**src/rtl/hazard_controller.sv**
```systemverilog
// -----------------------------------------------------------------------------
// hazard_controller
//
// Pipeline sequencer for the 5-stage RV32I core (IF/DE/EX/ME/WB).
//
// Responsibilities:
//   - Holds the PC for BOOT_CYCLES clocks after reset release.
//   - Detects load-use hazards and inserts a single bubble.
//   - Flushes the two younger stages on a taken branch or jump.
//   - Drains and freezes the pipeline on a debug halt request.
//   - Produces the EX-stage forwarding selects, registered alongside DE/EX.
//
// A small internal scoreboard shadows rd/write/load/valid for the
// instructions currently in EX and ME. This lets the hazard and forwarding
// logic run without tapping the datapath pipeline registers.
//
// Optional feature (compile-time macro HAZARD_PERF_EN):
//   Adds saturating stall_cnt / flush_cnt performance counters.
//   With the macro undefined, those ports and counters do not exist.
//
// Ports:
//   clk          rising-edge clock
//   reset        asynchronous, active-low reset
//   de_rs1/2     source register addresses of the DE-stage instruction
//   de_use_rs1/2 DE instruction actually reads rs1 / rs2
//   de_rd        destination register of the DE instruction
//   de_ru_write  DE instruction writes rd
//   de_is_load   DE instruction is a load
//   ex_br_taken  branch/jump in EX resolved taken
//   halt_req     debug halt request (level)
//   pc_en        PC may update
//   if_de_en     IF/DE register may load
//   if_de_flush  IF/DE loads a NOP bubble
//   de_ex_flush  DE/EX loads a bubble
//   fwd_a_sel    EX operand A source: 00 regfile, 01 ME ALU result, 10 WB data
//   fwd_b_sel    EX operand B / store-data source, same encoding
//   halted       pipeline drained and frozen
//   dbg_state    current FSM state (BOOT=0, RUN=1, DRAIN=2, HALTED=3)
//   stall_cnt    (HAZARD_PERF_EN only) load-use stall cycles, saturating
//   flush_cnt    (HAZARD_PERF_EN only) taken-branch flush cycles, saturating
// -----------------------------------------------------------------------------
module hazard_controller #(
  parameter int BOOT_CYCLES = 4,
  parameter int RA_W        = 5
`ifdef HAZARD_PERF_EN
  ,
  parameter int CNT_W       = 32
`endif
) (
  input  logic            clk,
  input  logic            reset,
  input  logic [RA_W-1:0] de_rs1,
  input  logic [RA_W-1:0] de_rs2,
  input  logic            de_use_rs1,
  input  logic            de_use_rs2,
  input  logic [RA_W-1:0] de_rd,
  input  logic            de_ru_write,
  input  logic            de_is_load,
  input  logic            ex_br_taken,
  input  logic            halt_req,
  output logic            pc_en,
  output logic            if_de_en,
  output logic            if_de_flush,
  output logic            de_ex_flush,
  output logic [1:0]      fwd_a_sel,
  output logic [1:0]      fwd_b_sel,
  output logic            halted,
  output logic [1:0]      dbg_state
`ifdef HAZARD_PERF_EN
  ,
  output logic [CNT_W-1:0] stall_cnt,
  output logic [CNT_W-1:0] flush_cnt
`endif
);

  typedef enum logic [1:0] {
    ST_BOOT   = 2'd0,
    ST_RUN    = 2'd1,
    ST_DRAIN  = 2'd2,
    ST_HALTED = 2'd3
  } state_t;

  // Counter only needs to reach BOOT_CYCLES-1.
  localparam int BC_W = (BOOT_CYCLES > 1) ? $clog2(BOOT_CYCLES) : 1;

  state_t            state;
  state_t            state_nxt;
  logic [BC_W-1:0]   boot_cnt;
  logic              boot_done;

  // Scoreboard: EX and ME stage shadows.
  logic [RA_W-1:0]   ex_rd;
  logic              ex_wr;
  logic              ex_ld;
  logic              ex_valid;
  logic [RA_W-1:0]   me_rd;
  logic              me_wr;
  logic              me_valid;

  logic              load_use;
  logic              sb_empty;
  logic              stall;
  logic              br_flush;
  logic [1:0]        fwd_a_nxt;
  logic [1:0]        fwd_b_nxt;

  assign boot_done = (boot_cnt == BC_W'(BOOT_CYCLES - 1));
  assign dbg_state = state;

  // A load to x0 never produces a usable value, so it never causes a stall.
  assign load_use = ex_ld && ex_wr && (ex_rd != '0) &&
                    ((de_use_rs1 && (de_rs1 == ex_rd)) ||
                     (de_use_rs2 && (de_rs2 == ex_rd)));

  assign sb_empty = !(ex_wr || me_wr || ex_valid || me_valid);

  // ---------------------------------------------------------------------------
  // FSM next state and control outputs
  // ---------------------------------------------------------------------------
  always_comb begin
    state_nxt   = state;
    pc_en       = 1'b0;
    if_de_en    = 1'b0;
    if_de_flush = 1'b0;
    de_ex_flush = 1'b0;
    halted      = 1'b0;
    stall       = 1'b0;
    br_flush    = 1'b0;

    case (state)
      ST_BOOT: begin
        if_de_flush = 1'b1;
        de_ex_flush = 1'b1;
        if (boot_done) begin
          state_nxt = ST_RUN;
        end
      end

      ST_RUN: begin
        pc_en    = 1'b1;
        if_de_en = 1'b1;
        // A taken branch kills the DE instruction, so any load-use hazard it
        // carries is irrelevant. The flush therefore wins over the stall.
        if (ex_br_taken) begin
          if_de_flush = 1'b1;
          de_ex_flush = 1'b1;
          br_flush    = 1'b1;
        end else if (load_use) begin
          pc_en       = 1'b0;
          if_de_en    = 1'b0;
          de_ex_flush = 1'b1;
          stall       = 1'b1;
        end
        if (halt_req) begin
          state_nxt = ST_DRAIN;
        end
      end

      ST_DRAIN: begin
        // Nothing new enters EX. A branch still resolving in EX must redirect
        // the PC so that fetch resumes at the right place after the halt.
        de_ex_flush = 1'b1;
        if (ex_br_taken) begin
          pc_en       = 1'b1;
          if_de_en    = 1'b1;
          if_de_flush = 1'b1;
          br_flush    = 1'b1;
        end
        if (!halt_req) begin
          state_nxt = ST_RUN;
        end else if (sb_empty) begin
          state_nxt = ST_HALTED;
        end
      end

      ST_HALTED: begin
        de_ex_flush = 1'b1;
        halted      = 1'b1;
        if (!halt_req) begin
          state_nxt = ST_RUN;
        end
      end

      default: begin
        state_nxt = ST_BOOT;
      end
    endcase
  end

  // ---------------------------------------------------------------------------
  // Forwarding select for the instruction about to enter EX.
  // EX-stage loads are skipped: their data is not available until WB, and the
  // load-use stall guarantees they have moved on to ME by the time they
  // are needed.
  // ---------------------------------------------------------------------------
  always_comb begin
    fwd_a_nxt = 2'b00;
    fwd_b_nxt = 2'b00;

    if (de_rs1 != '0) begin
      if (ex_wr && !ex_ld && (ex_rd == de_rs1)) begin
        fwd_a_nxt = 2'b01;
      end else if (me_wr && (me_rd == de_rs1)) begin
        fwd_a_nxt = 2'b10;
      end
    end

    if (de_rs2 != '0) begin
      if (ex_wr && !ex_ld && (ex_rd == de_rs2)) begin
        fwd_b_nxt = 2'b01;
      end else if (me_wr && (me_rd == de_rs2)) begin
        fwd_b_nxt = 2'b10;
      end
    end
  end

  // ---------------------------------------------------------------------------
  // State, boot counter, scoreboard and forwarding registers
  // ---------------------------------------------------------------------------
  always_ff @(posedge clk or negedge reset) begin
    if (!reset) begin
      state     <= ST_BOOT;
      boot_cnt  <= '0;
      ex_rd     <= '0;
      ex_wr     <= 1'b0;
      ex_ld     <= 1'b0;
      ex_valid  <= 1'b0;
      me_rd     <= '0;
      me_wr     <= 1'b0;
      me_valid  <= 1'b0;
      fwd_a_sel <= 2'b00;
      fwd_b_sel <= 2'b00;
    end else begin
      state <= state_nxt;

      if ((state == ST_BOOT) && !boot_done) begin
        boot_cnt <= boot_cnt + BC_W'(1);
      end else begin
        boot_cnt <= '0;
      end

      me_rd    <= ex_rd;
      me_wr    <= ex_wr;
      me_valid <= ex_valid;

      if (de_ex_flush) begin
        ex_rd     <= '0;
        ex_wr     <= 1'b0;
        ex_ld     <= 1'b0;
        ex_valid  <= 1'b0;
        fwd_a_sel <= 2'b00;
        fwd_b_sel <= 2'b00;
      end else begin
        ex_rd     <= de_rd;
        ex_wr     <= de_ru_write;
        ex_ld     <= de_is_load;
        ex_valid  <= 1'b1;
        fwd_a_sel <= fwd_a_nxt;
        fwd_b_sel <= fwd_b_nxt;
      end
    end
  end

`ifdef HAZARD_PERF_EN
  // ---------------------------------------------------------------------------
  // Saturating performance counters
  // ---------------------------------------------------------------------------
  always_ff @(posedge clk or negedge reset) begin
    if (!reset) begin
      stall_cnt <= '0;
      flush_cnt <= '0;
    end else begin
      if (stall && (stall_cnt != '1)) begin
        stall_cnt <= stall_cnt + CNT_W'(1);
      end
      if (br_flush && (flush_cnt != '1)) begin
        flush_cnt <= flush_cnt + CNT_W'(1);
      end
    end
  end
`endif

endmodule

```
**config.mk**
```make
export PLATFORM = asap7
export DESIGN_NAME = hazard_controller
export DESIGN_NICKNAME = d
export VERILOG_FILES = /design/src/rtl/hazard_controller.sv
export SDC_FILE = /design/constraint.sdc
export NUM_CORES = 1
export LEC_CHECK = 0
export BUFFER_PORTS_ARGS = -buffer_cell BUFx3_ASAP7_75t_R
export CAP_MARGIN = 20
export CELL_PAD_IN_SITES_DETAIL_PLACEMENT = 0
export CELL_PAD_IN_SITES_GLOBAL_PLACEMENT = 1
export CORE_MARGIN = 0.5
export CORE_UTILIZATION = 35
export CORNER = BC
export DETAILED_ROUTE_END_ITERATION = 8
export GPL_TIMING_DRIVEN = 0
export PLACE_DENSITY = 0.63
export SLEW_MARGIN = 20
export SYNTH_ARGS = -nofsm -noshare
export SYNTH_HDL_FRONTEND = slang
export SYNTH_SLANG_ARGS = --single-unit
```
**constraint.sdc**
```tcl
# times in ps, capacitances in fF
create_clock -name clk -period 220 [get_ports clk]
set_clock_uncertainty 5 [all_clocks]
set_input_delay 33 -clock clk [delete_from_list [all_inputs] [get_ports clk]]
set_output_delay 33 -clock clk [all_outputs]
set_load 0.5 [all_outputs]
```
==> results of run 1 <==
through the flow:
step / area (um2) / hold WS [ps]
CTS: 25.3 / 4.00
finish: 25.3 / 2.35
floorplan: 19.6 / 11.1
detailed placement: 24.0 / 30.4
global route: 25.3 / 1.99
global placement: 24.0 / 29.1
per-layer routing:
layer | part of all wire, % | track usage (%) | routed length, um | vias to the layer above
M7 | 0 | 0 | 0 | -
M6 | 0 | 0 | 0 | 0
M5 | 5.0 | 2.69 | 17 | 0
M4 | 5.3 | 1.77 | 18 | 23
M3 | 48 | 12.9 | 162 | 61
M2 | 42 | 15.1 | 141 | 708
M1 | - | - | - | 488
placed cells by master, fill, tap and decap left out, types with 2 or more instances in the layout:
| cell | n |
|---|---|
| XNOR2x2_ASAP7_75t_R | 10 |
| OAI21x1_ASAP7_75t_R | 2 |
| INVx1_ASAP7_75t_R | 13 |
| AOI211x1_ASAP7_75t_R | 2 |
| OR2x2_ASAP7_75t_R | 3 |
| DFFASRHQNx1_ASAP7_75t_R | 23 |
| AND5x2_ASAP7_75t_R | 2 |
| BUFx3_ASAP7_75t_R | 43 |
| OA21x2_ASAP7_75t_R | 5 |
| OR3x1_ASAP7_75t_R | 2 |
| TIEHIx1_ASAP7_75t_R | 23 |
| AND2x2_ASAP7_75t_R | 4 |
| OA211x2_ASAP7_75t_R | 11 |
| AND3x1_ASAP7_75t_R | 4 |
| BUFx2_ASAP7_75t_R | 8 |
| XOR2x2_ASAP7_75t_R | 10 |
| OR4x1_ASAP7_75t_R | 4 |
what timing repair did:
action,4_1_cts,5_1_grt
setup buffers,8,1
pin swaps,5,4
hold buffers,2,0
endpoints found under the hold margin,25,0
resized for setup,1,0
gates cloned,0,0
endpoints found under the setup margin,3,3
where the power goes:
part | leakage, nW | switching, W | internal (W)
sequential | 2.40 | 0.0000203 | 0.000145
combinational | 10.7 | 0.0000874 | 0.000145
clock | 0.359 | 0.0000487 | 0.0000495
state kept, by name (all words and copies together), names as in the netlist:
name	count
boot_cnt	2
fwd_a_sel	2
ex_wr	1
dbg_state	2
me_rd	5
ex_ld	1
ex_valid	1
me_valid	1
fwd_b_sel	2
me_wr	1
ex_rd	5
cell type report:
cell class | count | area share, %
plain buffers | 5 | 1.79
clock buffers | 4 | 1.79
inverters | 14 | 2.48
multi-input cells | 67 | 34.3
flip-flops and latches | 23 | 34.5
well taps | 52 | 6.00
tie cells | 23 | 3.98
repair buffers | 44 | 15.1
how the worst max path moves through the flow:
stage	cells after the start	from	slack [ps]	endpoint
finish	7	ex_rd[1]	-29	pc_en
detailed placement	7	ex_rd[1]	-11	pc_en
global placement	7	ex_rd[1]	-11	pc_en
global route	6	ex_rd[1]	-35	pc_en
floorplan	6	ex_rd[1]	12	pc_en
CTS	7	ex_rd[1]	-40	pc_en
cells by family (layout without fill, tap and decap cells):
| family | after synthesis | after routing | share of synthesized area (%) |
|---|---|---|---|
| compound gates | 23 | 23 | 14.6 |
| xor+xnor | 21 | 21 | 18.1 |
| fa+ha+maj | 1 | 1 | 0.704 |
| buf+inv | 20 | 67 | 6.49 |
| flops | 23 | 23 | 46.8 |
| other cells | 1 | 23 | 0.235 |
| simple gates | 22 | 22 | 13.1 |
==> impl_metrics.json, run 1 <==
{
  "worstSetupStartpointType": "register",
  "yosys_most_used_dff": "DFFASRHQNx1_ASAP7_75t_R",
  "rr_worst_depth": 7,
  "critical_path_required_ps": 182,
  "tritoncts_sinks": 23,
  "postSynthRegisterBits": 23,
  "run_status": "complete, but fails checks",
  "fillers": 277,
  "pin_count_of_the_biggest_net_entering_global_routing": 24,
  "die_height_um": 8.30,
  "grt.total_usage_pct": 6.61,
  "critical_path_buf_inv_count": 3,
  "post-route-drc-count": 0,
  "drt_iter0_drc": 48,
  "totalNegativeSetupSlack_ps": -71.2,
  "cpLargestDelayFamily": "simple AND/OR/NAND/NOR gates",
  "portBuffers": 33,
  "yosysWarnings": 1,
  "final_antenna_net_count": 0,
  "finalNetCount": 204,
  "total_power_w": 0.000495,
  "first_global_vias": 1271,
  "post_layout_nonfiller_instances": 232,
  "die-area_um2": 68.9,
  "setup_viol": 3,
  "synth_cell_types": 26,
  "ios": 34,
  "failed_checks": "setup timing",
  "drt-wirelength-per-cell_um": 1.46,
  "worst-slew-pin-transition_ps": 55.5,
  "synth_top_cells_by_area": "DFFASRHQNx1_ASAP7_75t_R 47%, XNOR2x2_ASAP7_75t_R 8.6%, XOR2x2_ASAP7_75t_R 8.6%, OA211x2_ASAP7_75t_R 6.9%, AND5x2_ASAP7_75t_R 3.1%",
  "std_cell_rows": 26,
  "period_share_pct": 113,
  "r2r_end": "ex_wr",
  "synth_common_cells": "23 x DFFASRHQNx1_ASAP7_75t_R, 13 x INVx1_ASAP7_75t_R, 11 x OA211x2_ASAP7_75t_R, 10 x XNOR2x2_ASAP7_75t_R, 10 x XOR2x2_ASAP7_75t_R",
  "power.static_leakage_nw": 13.5,
  "min-delay-path-class": "in -> async",
  "path_max_fanout": 3,
  "die_width_um": 8.30,
  "syn-cell-area_um2": 18.6,
  "cpMaxStageDelayCell": "DFFASRHQNx1_ASAP7_75t_R",
  "globalplace.congestion": 0.513,
  "vdd_drop_max_mv": 4.18,
  "cts_buffers": 3,
  "final_critical_path_setup_slack_ps": -29.0,
  "endpoint_kind": "output pin",
  "multiInputGateArea_um2": 8.68,
  "count_of_max_cap_constraint_violations": 0,
  "area_delta_synth_final_pct": 35.5,
  "worstSetupPathType": "reg -> out",
  "critical_path.reg2reg.startpoint": "ex_rd[4]",
  "initial_core_utilization_pct": 36.7,
  "asyncSetResetFlopFracSynth_pct": 100,
  "placed_cells": 218,
  "detail_route.vias_per_cell": 5.52,
  "h-tree-depth": 1,
  "reg2reg_slack_ps": 21,
  "critPathMaxStageDelay_ps": 55,
  "ff_latch_area_um2": 8.72,
  "syn_inst": 111,
  "path_clk_slew_ps": 29,
  "clock-root-buffer": "BUFx2_ASAP7_75t_R",
  "syn_avg_cell_area_um2": 0.168,
  "cts_tree": "done",
  "finalWirelength_um": 339,
  "core_region_area_um2": 50.8,
  "detailedPlace.worstSlack_ps": -10.5,
  "firstDrtPassIters": 2,
  "crit_chain": "BUFx3 -> AND5x1 -> OR3x1 -> OR2x2 -> OA21x2 -> BUFx3 -> BUFx3",
  "drive_above_1_share_pct": 55.6,
  "final_core_util_pct": 49.7,
  "final_max_slew_viol_count": 0,
  "routed-via-count": 1280,
  "yosysTopAreaCell": "DFFASRHQNx1_ASAP7_75t_R",
  "max_freq_mhz": 4020,
  "n_antenna_cell": 0,
  "critical-path-top-cell-by-count": "BUFx3_ASAP7_75t_R",
  "grt_overflow_total": 0,
  "cts.path.max_buffers": 2,
  "worst_skew_pair.late_latency_ps": 36,
  "synth_sequential_area_ratio_pct": 46.8,
  "unrepaired_setup_endpoints_after_global_routing": "yes",
  "power_density_mw_per_mm2": 19600,
  "synthMostInstantiatedCell": "DFFASRHQNx1_ASAP7_75t_R",
  "grt_first_pass_wirelength_um": 558,
  "synth_top_area_share_pct": 46.8,
  "critical_path_arrival_ps": 211,
  "dp_hpwl_um": 264,
  "fin_crit_ps": 249,
  "final-hold-violation-count": 0,
  "max-slew-margin-rel_pct": 82.6
}
No activity file was read; power rests on OpenSTA's default activity.
==> inputs of run 2 (changes only) <==
- TNS_END_PERCENT: default -> 30
- clock period: 220 -> 230 ps (I/O delays scaled with it)
==> run 2 against run 1 <==
- the flow still finishes with violations (setup timing)
- worst hold slack gained 1.5 ps
- worst setup slack gained 9.0 ps
- first-iteration DRC count decreased by 17%
- clock power down 4.5%
- sequential power down 4%
- flip-flop and latch count did not move
- global-route usage unchanged
- die area unchanged
- design area decreased by 0.35%
- critical path type unchanged
==> impl_metrics.json, run 2 (synthesized netlist as in run 1, its figures left out) <==
{
  "run_status": "complete, but fails checks",
  "failed_checks": "setup timing",
  "initial_core_utilization_pct": 36.7,
  "cts.path.max_buffers": 2,
  "place_area_um2": 24.0,
  "final_max_slew_viol_count": 0,
  "post-route-drc-count": 0,
  "critical_path_required_ps": 191,
  "h-tree-depth": 1,
  "crit_start": "ex_rd[1]",
  "worst-slew-pin-transition_ps": 55.2,
  "post_layout_inst_area_um2": 25.2,
  "worst_setup_path_endpoint": "pc_en",
  "grt.total_usage_pct": 6.61,
  "first_global_vias": 1269,
  "mostFrequentLayoutCells": "42 x BUFx3_ASAP7_75t_R, 23 x DFFASRHQNx1_ASAP7_75t_R, 23 x TIEHIx1_ASAP7_75t_R, 13 x INVx1_ASAP7_75t_R, 11 x OA211x2_ASAP7_75t_R",
  "fillers": 278,
  "setup_viol": 3,
  "detailedPlace.worstSlack_ps": -2.03,
  "reg_top3": "ex_rd: 5 flops, me_rd: 5 flops",
  "period_share_pct": 109,
  "routed-via-count": 1254,
  "grt_first_pass_wirelength_um": 558,
  "placed_cells": 218,
  "endpoint_kind": "output pin",
  "area_delta_synth_final_pct": 35.0,
  "power.static_leakage_nw": 13.4,
  "power_density_mw_per_mm2": 18800,
  "min-delay-path-class": "in -> async",
  "cts_buffers": 3,
  "critical-path-top-cell-by-count": "BUFx3_ASAP7_75t_R",
  "max-slew-margin-rel_pct": 82.7,
  "final_critical_path_setup_slack_ps": -19.9,
  "finalNetCount": 203,
  "count_of_max_cap_constraint_violations": 0,
  "critical_path.reg2reg.startpoint": "ex_rd[4]",
  "r2r_end": "ex_wr",
  "max_freq_mhz": 4000,
  "finalWirelength_um": 334,
  "rr_worst_depth": 7,
  "worstSetupStartpointType": "register",
  "drt_iter0_drc": 40,
  "cpLargestDelayFamily": "simple AND/OR/NAND/NOR gates",
  "reg2reg_slack_ps": 28,
  "clock-root-buffer": "BUFx2_ASAP7_75t_R",
  "n_antenna_cell": 0,
  "final_antenna_net_count": 0,
  "critical_path_buf_inv_count": 3,
  "path_clk_slew_ps": 29,
  "final_core_util_pct": 49.6,
  "detail_route.vias_per_cell": 5.43,
  "vdd_drop_max_mv": 3.99,
  "die_height_um": 8.30,
  "critical_path_arrival_ps": 210,
  "globalplace.congestion": 0.513,
  "fin_crit_ps": 250,
  "cts_tree": "done",
  "cp.depth": 7,
  "crit_chain": "BUFx3 -> AND5x1 -> OR3x1 -> OR2x2 -> OA21x2 -> BUFx3 -> BUFx3",
  "critPathMaxStageDelay_ps": 55,
  "final-hold-violation-count": 0,
  "std_cell_rows": 26,
  "die-area_um2": 68.9,
  "worst_skew_pair.late_latency_ps": 36,
  "die_width_um": 8.30,
  "grt_overflow_total": 0,
  "path_max_fanout": 3,
  "drt-wirelength-per-cell_um": 1.45,
  "tritoncts_sinks": 23,
  "total_power_w": 0.000473,
  "dp_hpwl_um": 264,
  "drive_above_1_share_pct": 55.3,
  "unrepaired_setup_endpoints_after_global_routing": "yes",
  "pin_count_of_the_biggest_net_entering_global_routing": 24,
  "post_layout_nonfiller_instances": 231,
  "firstDrtPassIters": 2,
  "layout_commonest_cell": "BUFx3_ASAP7_75t_R",
  "portBuffers": 33,
  "worstSetupPathType": "reg -> out",
  "cpMaxStageDelayCell": "DFFASRHQNx1_ASAP7_75t_R",
  "core_region_area_um2": 50.8,
  "ios": 34
}
-- run 2: cell types whose count changed in the layout (fill, tap and decap cells not counted) --
| cell | change |
|---|---|
| BUFx3_ASAP7_75t_R | -1 |
-- run 2: through the flow --
stage	TNS, ps	hold WS, ps
floorplan	0	12.6
CTS	-81.6	5.50
finish	-44.4	3.85
detailed placement	-2.03	30.4
global placement	-2.83	29.1
global route	-69.2	3.49
-- run 2: power breakdown --
group          leakage [nW]  total (W)  internal (W)  switching [W]
Combinational          10.7   0.000221      0.000138      0.0000832
Clock                 0.359  0.0000938     0.0000473      0.0000465
Sequential             2.40   0.000158      0.000138      0.0000193
Total                  13.4   0.000473      0.000324       0.000149
-- run 2: area by class of cell --
cell class                 instances  area [um2]  share of cell area, %
timing repair buffer              43        3.73                   14.8
multi-input combinational         67        8.68                   34.5
buffer                             5       0.452                   1.80
sequential                        23        8.72                   34.6
tap                               52        1.52                   6.02
clock buffer                       4       0.452                   1.80
inverter                          14       0.627                   2.49
tie                               23        1.01                   4.00
-- run 2: worst min path at each step --
stage,depth (start not counted),to,slack (ps)
finish,2,ex_rd[0],4
global route,2,me_rd[1],3
CTS,2,boot_cnt[0],6
detailed placement,1,me_valid,30
global placement,1,me_valid,29
floorplan,0,boot_cnt[0],13
-- run 2: per-layer routing --
layer | vias to the layer above | wire (um) | track usage [%]
M5 | 0 | 17 | 2.69
M1 | 486 | - | -
M3 | 57 | 161 | 12.9
M7 | - | 0 | 0
M6 | 0 | 0 | 0
M2 | 688 | 138 | 15.1
M4 | 23 | 17 | 1.77
-- run 2: timing repair --
item                                    in CTS  in global routing
hold buffers                                 2                  0
pin swaps                                    8                  3
endpoints found under the setup margin       3                  3
endpoints found under the hold margin       24                  0
setup buffers                                7                  1
resized for setup                            1                  0
